$ cat src/rtl/fpu_issue_ctrl.sv
// fpu_issue_ctrl: sequences one FP instruction into the FPU, holds its result for writeback and keeps the sticky fflags
module fpu_issue_ctrl #(
  parameter int FLEN    = 32,
  parameter int XLEN    = 32,
  parameter int TIMEOUT = 64
) (
  input  logic            clk,
  input  logic            reset_n,
  input  logic            req_valid,
  output logic            req_ready,
  input  logic [4:0]      req_op,
  input  logic [2:0]      req_funct3,
  input  logic [2:0]      req_rm,
  input  logic [FLEN-1:0] req_rs1,
  input  logic [FLEN-1:0] req_rs2,
  input  logic [FLEN-1:0] req_rs3,
  input  logic [XLEN-1:0] req_int,
  input  logic [4:0]      req_rd,
  input  logic            req_wr_int,
  input  logic [2:0]      frm,
  output logic            fpu_start,
  output logic [4:0]      fpu_op,
  output logic [2:0]      fpu_funct3,
  output logic [2:0]      fpu_rm,
  output logic [FLEN-1:0] fpu_a,
  output logic [FLEN-1:0] fpu_b,
  output logic [FLEN-1:0] fpu_c,
  output logic [XLEN-1:0] fpu_int,
  input  logic            fpu_busy,
  input  logic            fpu_done,
  input  logic [FLEN-1:0] fpu_fp_result,
  input  logic [XLEN-1:0] fpu_int_result,
  input  logic [4:0]      fpu_flags,
  output logic            wb_valid,
  input  logic            wb_ready,
  output logic [4:0]      wb_rd,
  output logic            wb_is_int,
  output logic [FLEN-1:0] wb_fp_data,
  output logic [XLEN-1:0] wb_int_data,
  output logic [4:0]      wb_flags,
  output logic [4:0]      fflags,
  input  logic            fflags_wr_en,
  input  logic [4:0]      fflags_wr_data,
  output logic            illegal_rm,
  output logic            timeout
);
  localparam int CW = $clog2(TIMEOUT) + 1;
  typedef enum logic [1:0] {IDLE, ISSUE, WAIT, HOLD} state_t;
  state_t          r_state, w_next;
  logic [CW-1:0]   r_cnt;
  logic [4:0]      r_op, r_rd, r_wb_flags, r_fflags;
  logic [2:0]      r_funct3, r_rm;
  logic [FLEN-1:0] r_a, r_b, r_c, r_wb_fp;
  logic [XLEN-1:0] r_int, r_wb_int;
  logic            r_is_int, r_illegal, r_timeout;
  logic [2:0]      w_rm;
  logic            w_rm_bad, w_accept, w_capture, w_commit, w_expire;
  logic            w_unused;

  // FPU busy carries no sequencing meaning here; only done matters
  assign w_unused = fpu_busy;
  assign w_rm     = (req_rm == 3'b111) ? frm : req_rm;
  assign w_rm_bad = (w_rm >= 3'b101);

  assign fpu_op      = r_op;
  assign fpu_funct3  = r_funct3;
  assign fpu_rm      = r_rm;
  assign fpu_a       = r_a;
  assign fpu_b       = r_b;
  assign fpu_c       = r_c;
  assign fpu_int     = r_int;
  assign wb_rd       = r_rd;
  assign wb_is_int   = r_is_int;
  assign wb_fp_data  = r_wb_fp;
  assign wb_int_data = r_wb_int;
  assign wb_flags    = r_wb_flags;
  assign fflags      = r_fflags;
  assign illegal_rm  = r_illegal;
  assign timeout     = r_timeout;

  // State register
  always_ff @(posedge clk or negedge reset_n)
    if (!reset_n) r_state <= IDLE;
    else          r_state <= w_next;

  // Next state, handshake outputs and the per-cycle event strobes
  always_comb begin
    w_next    = r_state;
    w_accept  = 1'b0;
    w_capture = 1'b0;
    w_commit  = 1'b0;
    w_expire  = 1'b0;
    req_ready = (r_state == IDLE);
    fpu_start = (r_state == ISSUE);
    wb_valid  = (r_state == HOLD);
    case (r_state)
      IDLE: begin
        w_accept = req_valid && !w_rm_bad;
        w_next   = w_accept ? ISSUE : IDLE;
      end
      ISSUE: begin
        w_capture = fpu_done;
        w_next    = fpu_done ? HOLD : WAIT;
      end
      WAIT: begin
        w_capture = fpu_done;
        w_expire  = !fpu_done && (r_cnt == CW'(TIMEOUT - 2));
        w_next    = fpu_done ? HOLD : (w_expire ? IDLE : WAIT);
      end
      HOLD: begin
        w_commit = wb_ready;
        w_next   = wb_ready ? IDLE : HOLD;
      end
      default: w_next = IDLE;
    endcase
  end

  // Operand/result latches, wait counter, sticky flags and status pulses
  always_ff @(posedge clk or negedge reset_n)
    if (!reset_n) begin
      r_op       <= '0;
      r_funct3   <= '0;
      r_rm       <= '0;
      r_a        <= '0;
      r_b        <= '0;
      r_c        <= '0;
      r_int      <= '0;
      r_rd       <= '0;
      r_is_int   <= 1'b0;
      r_wb_fp    <= '0;
      r_wb_int   <= '0;
      r_wb_flags <= '0;
      r_fflags   <= '0;
      r_cnt      <= '0;
      r_illegal  <= 1'b0;
      r_timeout  <= 1'b0;
    end else begin
      if (w_accept) begin
        r_op     <= req_op;
        r_funct3 <= req_funct3;
        r_rm     <= w_rm;
        r_a      <= req_rs1;
        r_b      <= req_rs2;
        r_c      <= req_rs3;
        r_int    <= req_int;
        r_rd     <= req_rd;
        r_is_int <= req_wr_int;
      end
      if (w_capture) begin
        r_wb_fp    <= fpu_fp_result;
        r_wb_int   <= fpu_int_result;
        r_wb_flags <= fpu_flags;
      end
      r_cnt     <= (r_state == WAIT) ? r_cnt + CW'(1) : '0;
      r_fflags  <= (fflags_wr_en ? fflags_wr_data : r_fflags) | (w_commit ? r_wb_flags : 5'b0);
      r_illegal <= (r_state == IDLE) && req_valid && w_rm_bad;
      r_timeout <= w_expire;
    end
endmodule

$ cat config.mk
export PLATFORM = ihp-sg13g2
export DESIGN_NAME = fpu_issue_ctrl
export DESIGN_NICKNAME = d
export VERILOG_FILES = /design/src/rtl/fpu_issue_ctrl.sv
export SDC_FILE = /design/constraint.sdc
export NUM_CORES = 1
export LEC_CHECK = 0
export BUFFER_PORTS_ARGS = -buffer_cell sg13g2_buf_2
export CORE_UTILIZATION = 40
export CTS_CLUSTER_DIAMETER = 120
export DETAILED_ROUTE_END_ITERATION = 8
export PLACE_DENSITY = 0.7
export SYNTH_ARGS = -nofsm -noshare
export SYNTH_HDL_FRONTEND = slang
export SYNTH_SLANG_ARGS = --single-unit
$ cat constraint.sdc
create_clock -name clk -period 1 [get_ports clk]
set_clock_uncertainty 0.05 [all_clocks]
set_input_delay 0.1 -clock clk [delete_from_list [all_inputs] [get_ports clk]]
set_output_delay 0.1 -clock clk [all_outputs]
set_load 0.01 [all_outputs]
; Word level (Yosys, flattened, before mapping)
; Index checks and enable logic that the tools add are counted.
[classes]
add_sub_neg = 1
n_lt_le_gt_ge = 1
n_eq_ne = 5
mux = 14
bitwise_logic = 1
n_reduce_logical = 8
[op_table]
columns = op, count
row1 = $mux 5, 2
row2 = $pmux 2 s4, 1
row3 = $add 7x1->7 const B, 1
row4 = $eq 7x6->1 const B, 1
row5 = $mux 7, 1
row6 = $mux 1, 6
row7 = $mux 2, 3
row8 = $or 5x5->5, 1
row9 = $eq 2x2->1 const B, 2
row10 = $logic_and 1x1->1, 4
row11 = $eq 3x3->1 const B, 1
row12 = $ge 3x3->1 const B, 1
row13 = $mux 3, 1
row14 = $eq 2x1->1 const B, 1
row15 = $logic_not 1->1, 2
row16 = $logic_not 2->1, 1
row17 = $reduce_or 2->1, 1
[word_totals]
register_bits = 230
input_bits = 229
out_inout_bits = 224
elab_cells = 47

; Depth between registers and ports, before layout
; Gate-level depths: netlist of the first run.
[depth]
word_depth = 7
ltp_mapped = 7
ltp_nobuf = 4

; Least setup slack after synthesis of the first run
; OpenSTA, ideal clock, no wires.
[synth_timing]
path_type = register to register
start = register r_state[0]
end = register r_wb_flags[0] (netlist: wb_flags[0])
setup_time_ns = 0.122
arrival_time_ns = 0.885
required_time_ns = 0.828
path_slack_ns = -0.057
path_stages_with_launch = 8
path_buffers = 3
period_less_slack_ns = 1.057
cell_sequence = dfrbpq_1 -> nand2b_1 -> buf_8 -> inv_1 -> o21ai_1 -> buf_4 -> buf_8 -> mux2_1
[synth_between]
elab_chain_cells = 3
elab_cells_between_ends = 4
classes_between = eq/ne: 2 / mux: 1 / reduce/logical: 1
[synth_rtl]
columns = item, line_no
row1 = from (decl), 49  ; state_t r_state, w_next;
row2 = from (signal assigned), 84  ; else r_state <= w_next;
row3 = $eq 2x1->1 or $eq 2x2->1 (tied branches), 96  ; case (r_state)
row4 = $reduce_or 2->1 (no source line) (*), n/a
row5 = $mux 1 (*), 96
row6 = to (signal assigned), 152  ; r_wb_flags <= fpu_flags;
row7 = to (decl), 51  ; logic [4:0] r_op, r_rd, r_wb_flags, r_fflags;
; Every way passes the cells marked *; elsewhere a longest branch is shown, timed or not.
; A chain may end at the register's enable or synchronous reset.

; Worst setup path after layout of the first run
[layout_timing]
start = register r_state[0]
end = register r_a[30] (netlist: fpu_a[30])
[layout_between]
elab_chain_cells = 2
[layout_rtl]
columns = item, line_no
row1 = $logic_not 2->1, 96
row2 = $mux 1, 96
row3 = to (signal assigned), 142  ; r_a <= req_rs1;
row4 = to (decl), 53  ; logic [FLEN-1:0] r_a, r_b, r_c, r_wb_fp;
; No other way between the ends.

==> results of run 1 <==
## flip-flops by register name, summed over array words and instances, names as in the netlist, 7 cells and up
signal,count
fpu_c,32
fpu_b,32
fpu_int,32
r_cnt,7
wb_fp_data,32
wb_int_data,32
fpu_a,32
## synthesized netlist by cell type, drive strengths merged (3+ instances only)
cell	instances	area share [%]
and2	5	0.27
nand2b	4	0.22
mux2	211	23
nor2b	6	0.33
nand2	6	0.29
nand3	3	0.16
a221oi	5	0.44
nor2	11	0.53
dfrbpq	230	68
xor2	4	0.35
buf	27	4.8
inv	7	0.23
o21ai	10	0.55
## metal layers
metal,routed length (um),global-route usage [%],part of all wire (%),up-vias
Metal1,-,-,-,3738
Metal2,26080,28.11,53,3726
Metal3,21960,17.55,45,178
Metal4,1215,0.3139,2.5,4
Metal5,18,0,0.037,-
## stage by stage
stage	TNS, ns	power (mW)	utilization [%]	setup WS [ns]
2_1_floorplan	-3.441	24.75	-	-0.02702
6_report	-14.25	39.78	67.83	-0.1320
3_3_place_gp	-18.29	29.77	52.55	-0.1545
4_1_cts	-21.98	39.19	67.16	-0.1650
3_5_place_dp	-35.16	29.93	52.61	-0.6612
5_1_grt	-29.61	41.11	67.83	-0.2044
## cells by family after synthesis
kind of cell           Yosys count  share of synthesized area, %
XOR/XNOR                         6                        0.5262
AND/OR/NAND/NOR                 38                         2.039
AO/OA/AOI/OAI                   18                         1.195
multiplexers                   211                         23.15
buffers and inverters           34                         5.010
flip-flops                     230                         68.08
## power by group
group	internal, mW	switching (mW)	total, mW
Combinational	6.94	4.57	11.5
Clock	5.30	2.72	8.02
Sequential	18.5	1.74	20.2
## what timing repair did
action                     4_1_cts  5_1_grt
setup buffers                   13       10
setup endpoints to repair      201      218
gates cloned                     0        0
pin swaps                        4        6
hold buffers                   219        0
gates resized for setup         48       14
hold endpoints to repair       218        0
## worst min-delay path: stages
cell and delay, ns:
sg13g2_buf_2 0.06, sg13g2_and2_1 0.08, sg13g2_and2_1 0.07
## path summary, 6_finish.rpt
kind,start,to,slack (ns),cells past startpoint
worst max-delay path,r_state[0],fpu_a[30],-0.13,9
worst min-delay path,req_valid,illegal_rm,0.02,3
worst max register to register,r_state[0],fpu_a[30],-0.13,9
worst min register to register,fpu_rm[0],fpu_rm[0],0.24,2
max in group asynchronous,reset_n,wb_fp_data[30],0.45,3
min in group asynchronous,reset_n,wb_int_data[11],0.05,2
## cell type report
type / count / area [um2]
clock buffer: 41 / 1664
clock inverter: 1 / 7.258
fill: 1577 / 13090
inverter: 7 / 43.55
multi-input combinational: 273 / 4463
sequential: 230 / 11270
timing repair buffer: 807 / 10140
==> flow_metrics.py, run 1 <==
metrics = {
    "outcome": {
        "result_of_the_run": "finished with violations",
        "failed_checks": "negative setup slack",
    },
    "die": {
        "floorplan.core_area_mm2": 0.04068,
        "fp.dieH_um": 238.4,
        "tapcell.inserted": 0,
        "dieArea_mm2": 0.05684,
        "effective_utilization_at_floorplan_pct": 40.69,
        "ioPinCount": 453,
        "row_count": 53,
        "die_w_um": 238.4,
    },
    "synthesis": {
        "ys_dominant_reg_cell": "sg13g2_dfrbpq_1",
        "yosys_warnings": 1,
        "synth_cell_types": 26,
        "mapped_cells": 537,
        "syn_avg_cell_area_um2": 30.82,
        "postSynthNetCount": 766,
        "ys_seq_elements": 230,
        "synth.cell_area_mm2": 0.01655,
        "portion_of_the_post_synthesis_area_used_by_sequential_elements_pct": 68.08,
    },
    "finish": {
        "final_cell_count_no_fill": 1359,
        "final_cell_mix": "sg13g2_buf_2 (470), sg13g2_dfrbpq_1 (228), sg13g2_dlygate4sd3_1 (219)",
        "final_area_mm2": 0.02759,
        "final_common_cell": "sg13g2_buf_2",
        "finish.net_count": 1586,
        "final_layout_size_suffix_gt1_share_pct": 43.12,
        "area_growth_pct": 66.71,
        "insertedDiodeCount": 0,
    },
    "timing": {
        "finalWorstPathRequiredPeriod_ns": 1.132,
        "holdWs_ns": 0.02261,
        "relSlewSlack_pct": 91.68,
        "finalSetupViolations": 202,
        "timing.final.max_slew_violations": 0,
        "final_hold_viol_count": 0,
        "final_min_period_over_clock_period_pct": 113.2,
        "timing.final.ws_setup_ns": -0.1320,
        "pins_over_their_fanout_limit": 0,
        "rsz0062_at_grt": "true",
        "slew_at_the_pin_with_the_worst_max_slew_slack_ns": 0.2085,
        "max_freq_ghz": 0.8834,
    },
    "min_path": {
        "timing.hold.worst.class": "in -> reg",
    },
    "detailed_routing": {
        "post-route-drc-count": 0,
        "detail_route.wirelength_mm": 49.27,
        "route.detailed.vias_per_inst": 5.626,
        "drt_first_iter_violations": 541,
        "routed_wire_length_per_instance_um": 36.26,
        "detailroute.via_count": 7646,
        "drt_first_pass_iters": 4,
        "final_antenna_net_count": 0,
    },
    "setup_path": {
        "cp-end-kind": "register",
        "crit_slowest_cell": "sg13g2_dfrbpq_2",
        "timing.critical_path.mode_cell": "sg13g2_buf_16",
        "timing.critical_path.max_delay_family": "buffers and inverters",
        "setup.worst_path.class": "reg -> reg",
        "worst_setup_path_start_kind": "register",
        "worst_path_largest_cell_delay_ns": 0.19,
        "crit_arrival_ns": 1.24,
        "critical_path_cell_by_cell": "nor2_2 -> nand2_2 -> nor2_2 -> buf_8 -> buf_16 -> buf_16 -> buf_16 -> buf_16 -> mux2_1",
        "critPathRequiredTime_ns": 1.11,
        "path_buf_inv": 5,
        "crit_fanout": 8,
    },
    "global_routing": {
        "vias_in_the_first_global_route": 8422,
        "grt_pass1_wl_mm": 71.33,
        "grtUsageTotal_pct": 11.21,
        "global_route_overflow": 0,
        "grt_max_degree": 9,
        "initial_antenna_violation_count": 0,
    },
    "cts": {
        "number_of_buffers_created_by_cts": 38,
        "cts.clk_slew.worst_paths_ns": 0.03,
        "worst_skew_pair.late_latency_ns": 0.28,
        "tritoncts": "built",
        "h_tree_depth": 3,
        "cts_num_sinks": 230,
        "clock_path_buffers": 3,
        "clk_root_buffer_cell": "sg13g2_buf_8",
    },
    "place": {
        "dp_hpwl_mm": 32.96,
        "gp_congestion": 0.6331,
        "dpl-instance-area_mm2": 0.02140,
        "place.detailed.instances": 1077,
        "number_of_buffer_cells_added_on_primary_ports": 451,
    },
    "run": {
        "maxCapViolCount": 0,
    },
    "power_and_ir_drop": {
        "power_density_mw_per_mm2": 1442,
        "worst_ir_drop_vdd_mv": 35.01,
        "cellLeakagePower_nw": 1172,
    },
}
Note: power is estimated with default switching activity, not from simulation.
==> run 2: changes to the inputs <==
--- a/config.mk
+++ b/config.mk
@@ -10,6 +10,7 @@
 export CTS_CLUSTER_DIAMETER = 120
 export DETAILED_ROUTE_END_ITERATION = 8
 export PLACE_DENSITY = 0.7
+export REMOVE_ABC_BUFFERS = 1
 export SYNTH_ARGS = -nofsm -noshare
 export SYNTH_HDL_FRONTEND = slang
 export SYNTH_SLANG_ARGS = --single-unit
==> run 2 against run 1 <==
Net effect: the flow still finishes with violations (negative setup slack); clock power about the same; global-route usage increased by 0.11 points; final cell count decreased by 0.22%; routed wire length increased by 1.7%; clock-buffer cell count unchanged; utilization increased by 0.45 points; via count decreased by 0.94%; power increased by 0.62%; critical path type unchanged.
==> flow_metrics.py, run 2 (synthesized netlist as in run 1, its figures left out) <==
metrics = {
    "outcome": {
        "result_of_the_run": "finished with violations",
        "failed_checks": "negative setup slack",
    },
    "timing": {
        "timing.final.ws_setup_ns": -0.09680,
        "pins_over_their_fanout_limit": 0,
        "finalWorstPathRequiredPeriod_ns": 1.097,
        "slew_at_the_pin_with_the_worst_max_slew_slack_ns": 0.2213,
        "timing.final.max_slew_violations": 0,
        "finalSetupTns_ns": -11.72,
        "holdWs_ns": 0.03741,
        "relSlewSlack_pct": 91.17,
        "rsz0062_at_grt": "true",
        "final_hold_viol_count": 0,
        "finalSetupViolations": 194,
        "max_freq_ghz": 0.9117,
        "final_min_period_over_clock_period_pct": 109.7,
    },
    "finish": {
        "final_layout_size_suffix_gt1_share_pct": 43.88,
        "post-route-util_pct": 68.29,
        "final_cell_mix": "sg13g2_buf_2 (474), sg13g2_dfrbpq_1 (228), sg13g2_dlygate4sd3_1 (219)",
        "finish.net_count": 1583,
        "fill_cells": 1559,
        "area_growth_pct": 67.82,
        "final_common_cell": "sg13g2_buf_2",
        "insertedDiodeCount": 0,
    },
    "setup_path": {
        "crit_arrival_ns": 1.21,
        "crit_fanout": 7,
        "critPathRequiredTime_ns": 1.11,
        "cp-end-kind": "register",
        "setup.worst_path.class": "reg -> reg",
        "worst_setup_path_start_kind": "register",
    },
    "detailed_routing": {
        "drt_first_pass_iters": 4,
        "route.detailed.vias_per_inst": 5.586,
        "drt_first_iter_violations": 483,
        "detailroute.via_count": 7574,
        "routed_wire_length_per_instance_um": 36.97,
        "final_antenna_net_count": 0,
        "detailroute.wirelength.metal3_mm": 21.58,
        "metal2_wire_length_mm": 27.20,
        "post-route-drc-count": 0,
        "dr_wl_metal4_mm": 1.345,
        "detail_route.wirelength_mm": 50.14,
    },
    "global_routing": {
        "initial_antenna_violation_count": 0,
        "grt_max_degree": 9,
        "vias_in_the_first_global_route": 8360,
        "global_route_overflow": 0,
        "grt_pass1_wl_mm": 72.06,
        "grtUsageTotal_pct": 11.32,
    },
    "power_and_ir_drop": {
        "finalPower_mw": 40.03,
        "power_density_mw_per_mm2": 1441,
        "worst_ir_drop_vdd_mv": 16.41,
        "cellLeakagePower_nw": 1166,
    },
    "place": {
        "number_of_buffer_cells_added_on_primary_ports": 451,
        "gp_congestion": 0.6319,
        "dp_hpwl_mm": 32.60,
    },
    "cts": {
        "worst_skew_pair.late_latency_ns": 0.28,
        "clock_path_buffers": 3,
        "clk_root_buffer_cell": "sg13g2_buf_8",
        "tritoncts": "built",
        "cts.clk_slew.worst_paths_ns": 0.03,
        "number_of_buffers_created_by_cts": 38,
        "cts_num_sinks": 230,
        "h_tree_depth": 3,
    },
    "die": {
        "effective_utilization_at_floorplan_pct": 40.69,
        "fp.dieH_um": 238.4,
        "ioPinCount": 453,
        "die_w_um": 238.4,
        "floorplan.core_area_mm2": 0.04068,
        "tapcell.inserted": 0,
        "row_count": 53,
        "dieArea_mm2": 0.05684,
    },
    "run": {
        "maxCapViolCount": 0,
    },
    "min_path": {
        "timing.hold.worst.class": "in -> reg",
    },
}
## run 2: cell count changes in the layout (fill, tap and decap cells not counted), moves of 2 or more
cell           change
sg13g2_buf_1      -12
sg13g2_buf_16      +6
sg13g2_buf_2       +4
sg13g2_buf_8       -2
## run 2: what timing repair did
action                                 CTS  global route
pin swaps                                8             7
hold buffers                           219             0
resized for setup                       37            32
setup buffers                           18            10
setup endpoints to repair              201           220
endpoints found under the hold margin  218             0
## run 2: per-layer routing
| layer | GRT usage [%] | up-vias | part of all wire, % |
|---|---|---|---|
| Metal5 | 0 | - | 0.012 |
| Metal4 | 0.4288 | 2 | 2.7 |
| Metal3 | 17.35 | 194 | 43 |
| Metal2 | 28.77 | 3639 | 54 |
| Metal1 | - | 3739 | - |
## run 2: final cells by class
type	count	area (um2)	share of cell area, %
clock buffer	41	1664	5.990
clock inverter	1	7.258	0.02613
inverter	7	38.10	0.1372
multi-input combinational	273	4465	16.08
sequential	230	11270	40.58
timing repair buffer	804	10330	37.19
## run 2: per-stage QoR
step,setup slack [ns],cells,cell area (um2)
2_1_floorplan,-2.555,510,15760
3_3_place_gp,-0.1938,1076,21600
3_5_place_dp,-0.1922,1076,21600
4_1_cts,-0.1088,1355,27420
5_1_grt,-0.1681,1356,27780
6_report,-0.09680,1356,27780
## run 2: critical path, stage by stage, from the launching register on
cell,delay [ns]
sg13g2_dfrbpq_2,0.19
sg13g2_nor2_2,0.08
sg13g2_nand2_2,0.06
sg13g2_nor2_2,0.09
sg13g2_buf_2,0.11
sg13g2_buf_8,0.08
sg13g2_buf_16,0.08
sg13g2_buf_16,0.07
sg13g2_mux2_1,0.16
## run 2: path summary, 6_finish.rpt
check                      cells after the start             to  slack [ns]        from
setup / recovery                               8    fpu_int[11]        -0.1  r_state[1]
hold / removal                                 3     illegal_rm        0.04   req_valid
setup reg to reg                               8    fpu_int[11]        -0.1  r_state[1]
hold reg to reg                                1       r_cnt[0]        0.21    r_cnt[0]
max in group asynchronous                      3  wb_fp_data[6]        0.37     reset_n
min in group asynchronous                      2      fpu_a[28]        0.11     reset_n
## run 2: report_power, final
part           switching [mW]  internal, mW
Clock                    2.74          5.31
Sequential               1.75          18.5
Combinational            4.62          7.10
==> run 3: changes to the inputs <==
--- a/config.mk
+++ b/config.mk
@@ -11,6 +11,8 @@
 export DETAILED_ROUTE_END_ITERATION = 8
 export PLACE_DENSITY = 0.7
 export REMOVE_ABC_BUFFERS = 1
+export SETUP_SLACK_MARGIN = 0.1
+export SLEW_MARGIN = 20
 export SYNTH_ARGS = -nofsm -noshare
 export SYNTH_HDL_FRONTEND = slang
 export SYNTH_SLANG_ARGS = --single-unit
==> run 3 against run 2 <==
Net effect: first-iteration DRC count rose by 4.8%; final area rose by 0.38%; clock-buffer cell count did not move; clock power barely moved; worst setup slack got worse by 0.016 ns; non-clock buffer count rose by 8; largest cell class unchanged; critical path depth did not move; the flow still finishes with violations (negative setup slack); critical endpoint unchanged; utilization rose by 0.26 points; worst hold slack improved by 0.017 ns.
==> flow_metrics.py, run 3 (synthesized netlist as in run 1, its figures left out) <==
metrics = {
    "outcome": {
        "result_of_the_run": "finished with violations",
        "failed_checks": "negative setup slack",
    },
    "global_routing": {
        "grt_max_degree": 9,
        "global_route_overflow": 0,
        "vias_in_the_first_global_route": 8365,
        "initial_antenna_violation_count": 0,
        "grtUsageTotal_pct": 11.33,
        "grt_pass1_wl_mm": 72.15,
    },
    "timing": {
        "rsz0062_at_grt": "true",
        "relSlewSlack_pct": 91.31,
        "pins_over_their_fanout_limit": 0,
        "timing.final.ws_setup_ns": -0.1131,
        "timing.final.max_slew_violations": 0,
        "finalWorstPathRequiredPeriod_ns": 1.113,
        "max_freq_ghz": 0.8984,
        "slew_at_the_pin_with_the_worst_max_slew_slack_ns": 0.2180,
        "final_hold_viol_count": 0,
        "final_min_period_over_clock_period_pct": 111.3,
        "finalSetupViolations": 206,
        "finalSetupTns_ns": -14.09,
    },
    "finish": {
        "finish.net_count": 1591,
        "post-route-util_pct": 68.54,
        "final_cell_count_no_fill": 1364,
        "final_common_cell": "sg13g2_buf_2",
        "final_layout_size_suffix_gt1_share_pct": 43.77,
        "insertedDiodeCount": 0,
        "final_cell_mix": "sg13g2_buf_2 (472), sg13g2_dfrbpq_1 (226), sg13g2_dlygate4sd3_1 (219)",
        "final_area_mm2": 0.02788,
        "area_growth_pct": 68.46,
    },
    "setup_path": {
        "cp-end-kind": "register",
        "critical_path_cell_by_cell": "nor2_2 -> nand2_2 -> nor2_2 -> buf_2 -> buf_8 -> buf_16 -> buf_16 -> mux2_1",
        "crit_fanout": 7,
        "crit_arrival_ns": 1.23,
        "worst_setup_path_start_kind": "register",
        "critPathRequiredTime_ns": 1.11,
        "crit_slowest_cell": "sg13g2_dfrbpq_2",
        "worst_path_largest_cell_delay_ns": 0.19,
        "setup.worst_path.class": "reg -> reg",
    },
    "die": {
        "row_count": 53,
        "tapcell.inserted": 0,
        "floorplan.core_area_mm2": 0.04068,
        "fp.dieH_um": 238.4,
        "ioPinCount": 453,
        "effective_utilization_at_floorplan_pct": 40.69,
        "die_w_um": 238.4,
        "dieArea_mm2": 0.05684,
    },
    "place": {
        "place.detailed.instances": 1076,
        "number_of_buffer_cells_added_on_primary_ports": 451,
        "gp_congestion": 0.6319,
        "pre_cts_slack_ns": -0.1922,
        "dpl-instance-area_mm2": 0.02160,
        "dp_hpwl_mm": 32.60,
    },
    "cts": {
        "number_of_buffers_created_by_cts": 38,
        "clk_root_buffer_cell": "sg13g2_buf_8",
        "clock_path_buffers": 3,
        "tritoncts": "built",
        "h_tree_depth": 3,
        "worst_skew_pair.late_latency_ns": 0.28,
        "cts_num_sinks": 230,
        "cts.clk_slew.worst_paths_ns": 0.03,
    },
    "detailed_routing": {
        "post-route-drc-count": 0,
        "detail_route.wirelength_mm": 50.63,
        "final_antenna_net_count": 0,
        "detailroute.via_count": 7666,
        "drt_first_iter_violations": 506,
        "route.detailed.vias_per_inst": 5.620,
        "drt_first_pass_iters": 4,
        "routed_wire_length_per_instance_um": 37.12,
    },
    "run": {
        "maxCapViolCount": 0,
    },
    "power_and_ir_drop": {
        "worst_ir_drop_vdd_mv": 70.86,
        "cellLeakagePower_nw": 1162,
        "power_density_mw_per_mm2": 1442,
    },
    "min_path": {
        "timing.hold.worst.class": "in -> reg",
    },
}
## run 3: layer usage
metal | track usage [%] | wire, um | vias up | part of all wire, %
Metal5 | 0 | 44 | - | 0.087
Metal1 | - | - | 3756 | -
Metal3 | 17.37 | 21730 | 199 | 43
Metal4 | 0.4288 | 1381 | 4 | 2.7
Metal2 | 28.80 | 27470 | 3707 | 54
## run 3: cell type report
cell class | instances | area (um2)
inverter | 7 | 38.10
sequential | 230 | 11270
timing repair buffer | 812 | 10430
clock buffer | 41 | 1664
multi-input combinational | 273 | 4463
fill | 1552 | 12800
clock inverter | 1 | 7.258
## run 3: where the power goes
group	total, mW	internal [mW]	switching [mW]
registers	20.3	18.5	1.77
logic	11.9	7.22	4.65
clock network	8.06	5.31	2.76
## run 3: worst max-delay path: cells and delay by family, from the launching register on
kind          cells  cell delay [ns]
buf+inv           4             0.34
flops             1             0.19
mux               1             0.16
simple gates      3             0.26
## run 3: final timing paths
kind | startpoint | endpoint | slack, ns | cells after the start
worst max-delay path | r_state[0] | fpu_int[11] | -0.11 | 8
min in group asynchronous | reset_n | fpu_a[28] | 0.11 | 2
worst min register to register | r_cnt[0] | r_cnt[0] | 0.21 | 1
worst max register to register | r_state[0] | fpu_int[11] | -0.11 | 8
max in group asynchronous | reset_n | wb_fp_data[6] | 0.37 | 3
worst min-delay path | frm[2] | fpu_rm[2] | 0.05 | 3
## run 3: stage by stage
stage | total power [mW] | hold WS, ns
2_1_floorplan | 24.72 | 0.1470
5_1_grt | 41.55 | 0.02429
6_report | 40.21 | 0.05406
4_1_cts | 39.24 | 0.02636
3_5_place_dp | 30.06 | 0.2043
3_3_place_gp | 29.91 | 0.2071
## run 3: repair_timing
action,in CTS,in global routing
gates resized for setup,38,34
endpoints found under the setup margin,223,226
hold endpoints to repair,218,0
setup buffers,19,8
pin swaps,10,7
hold buffers,219,0
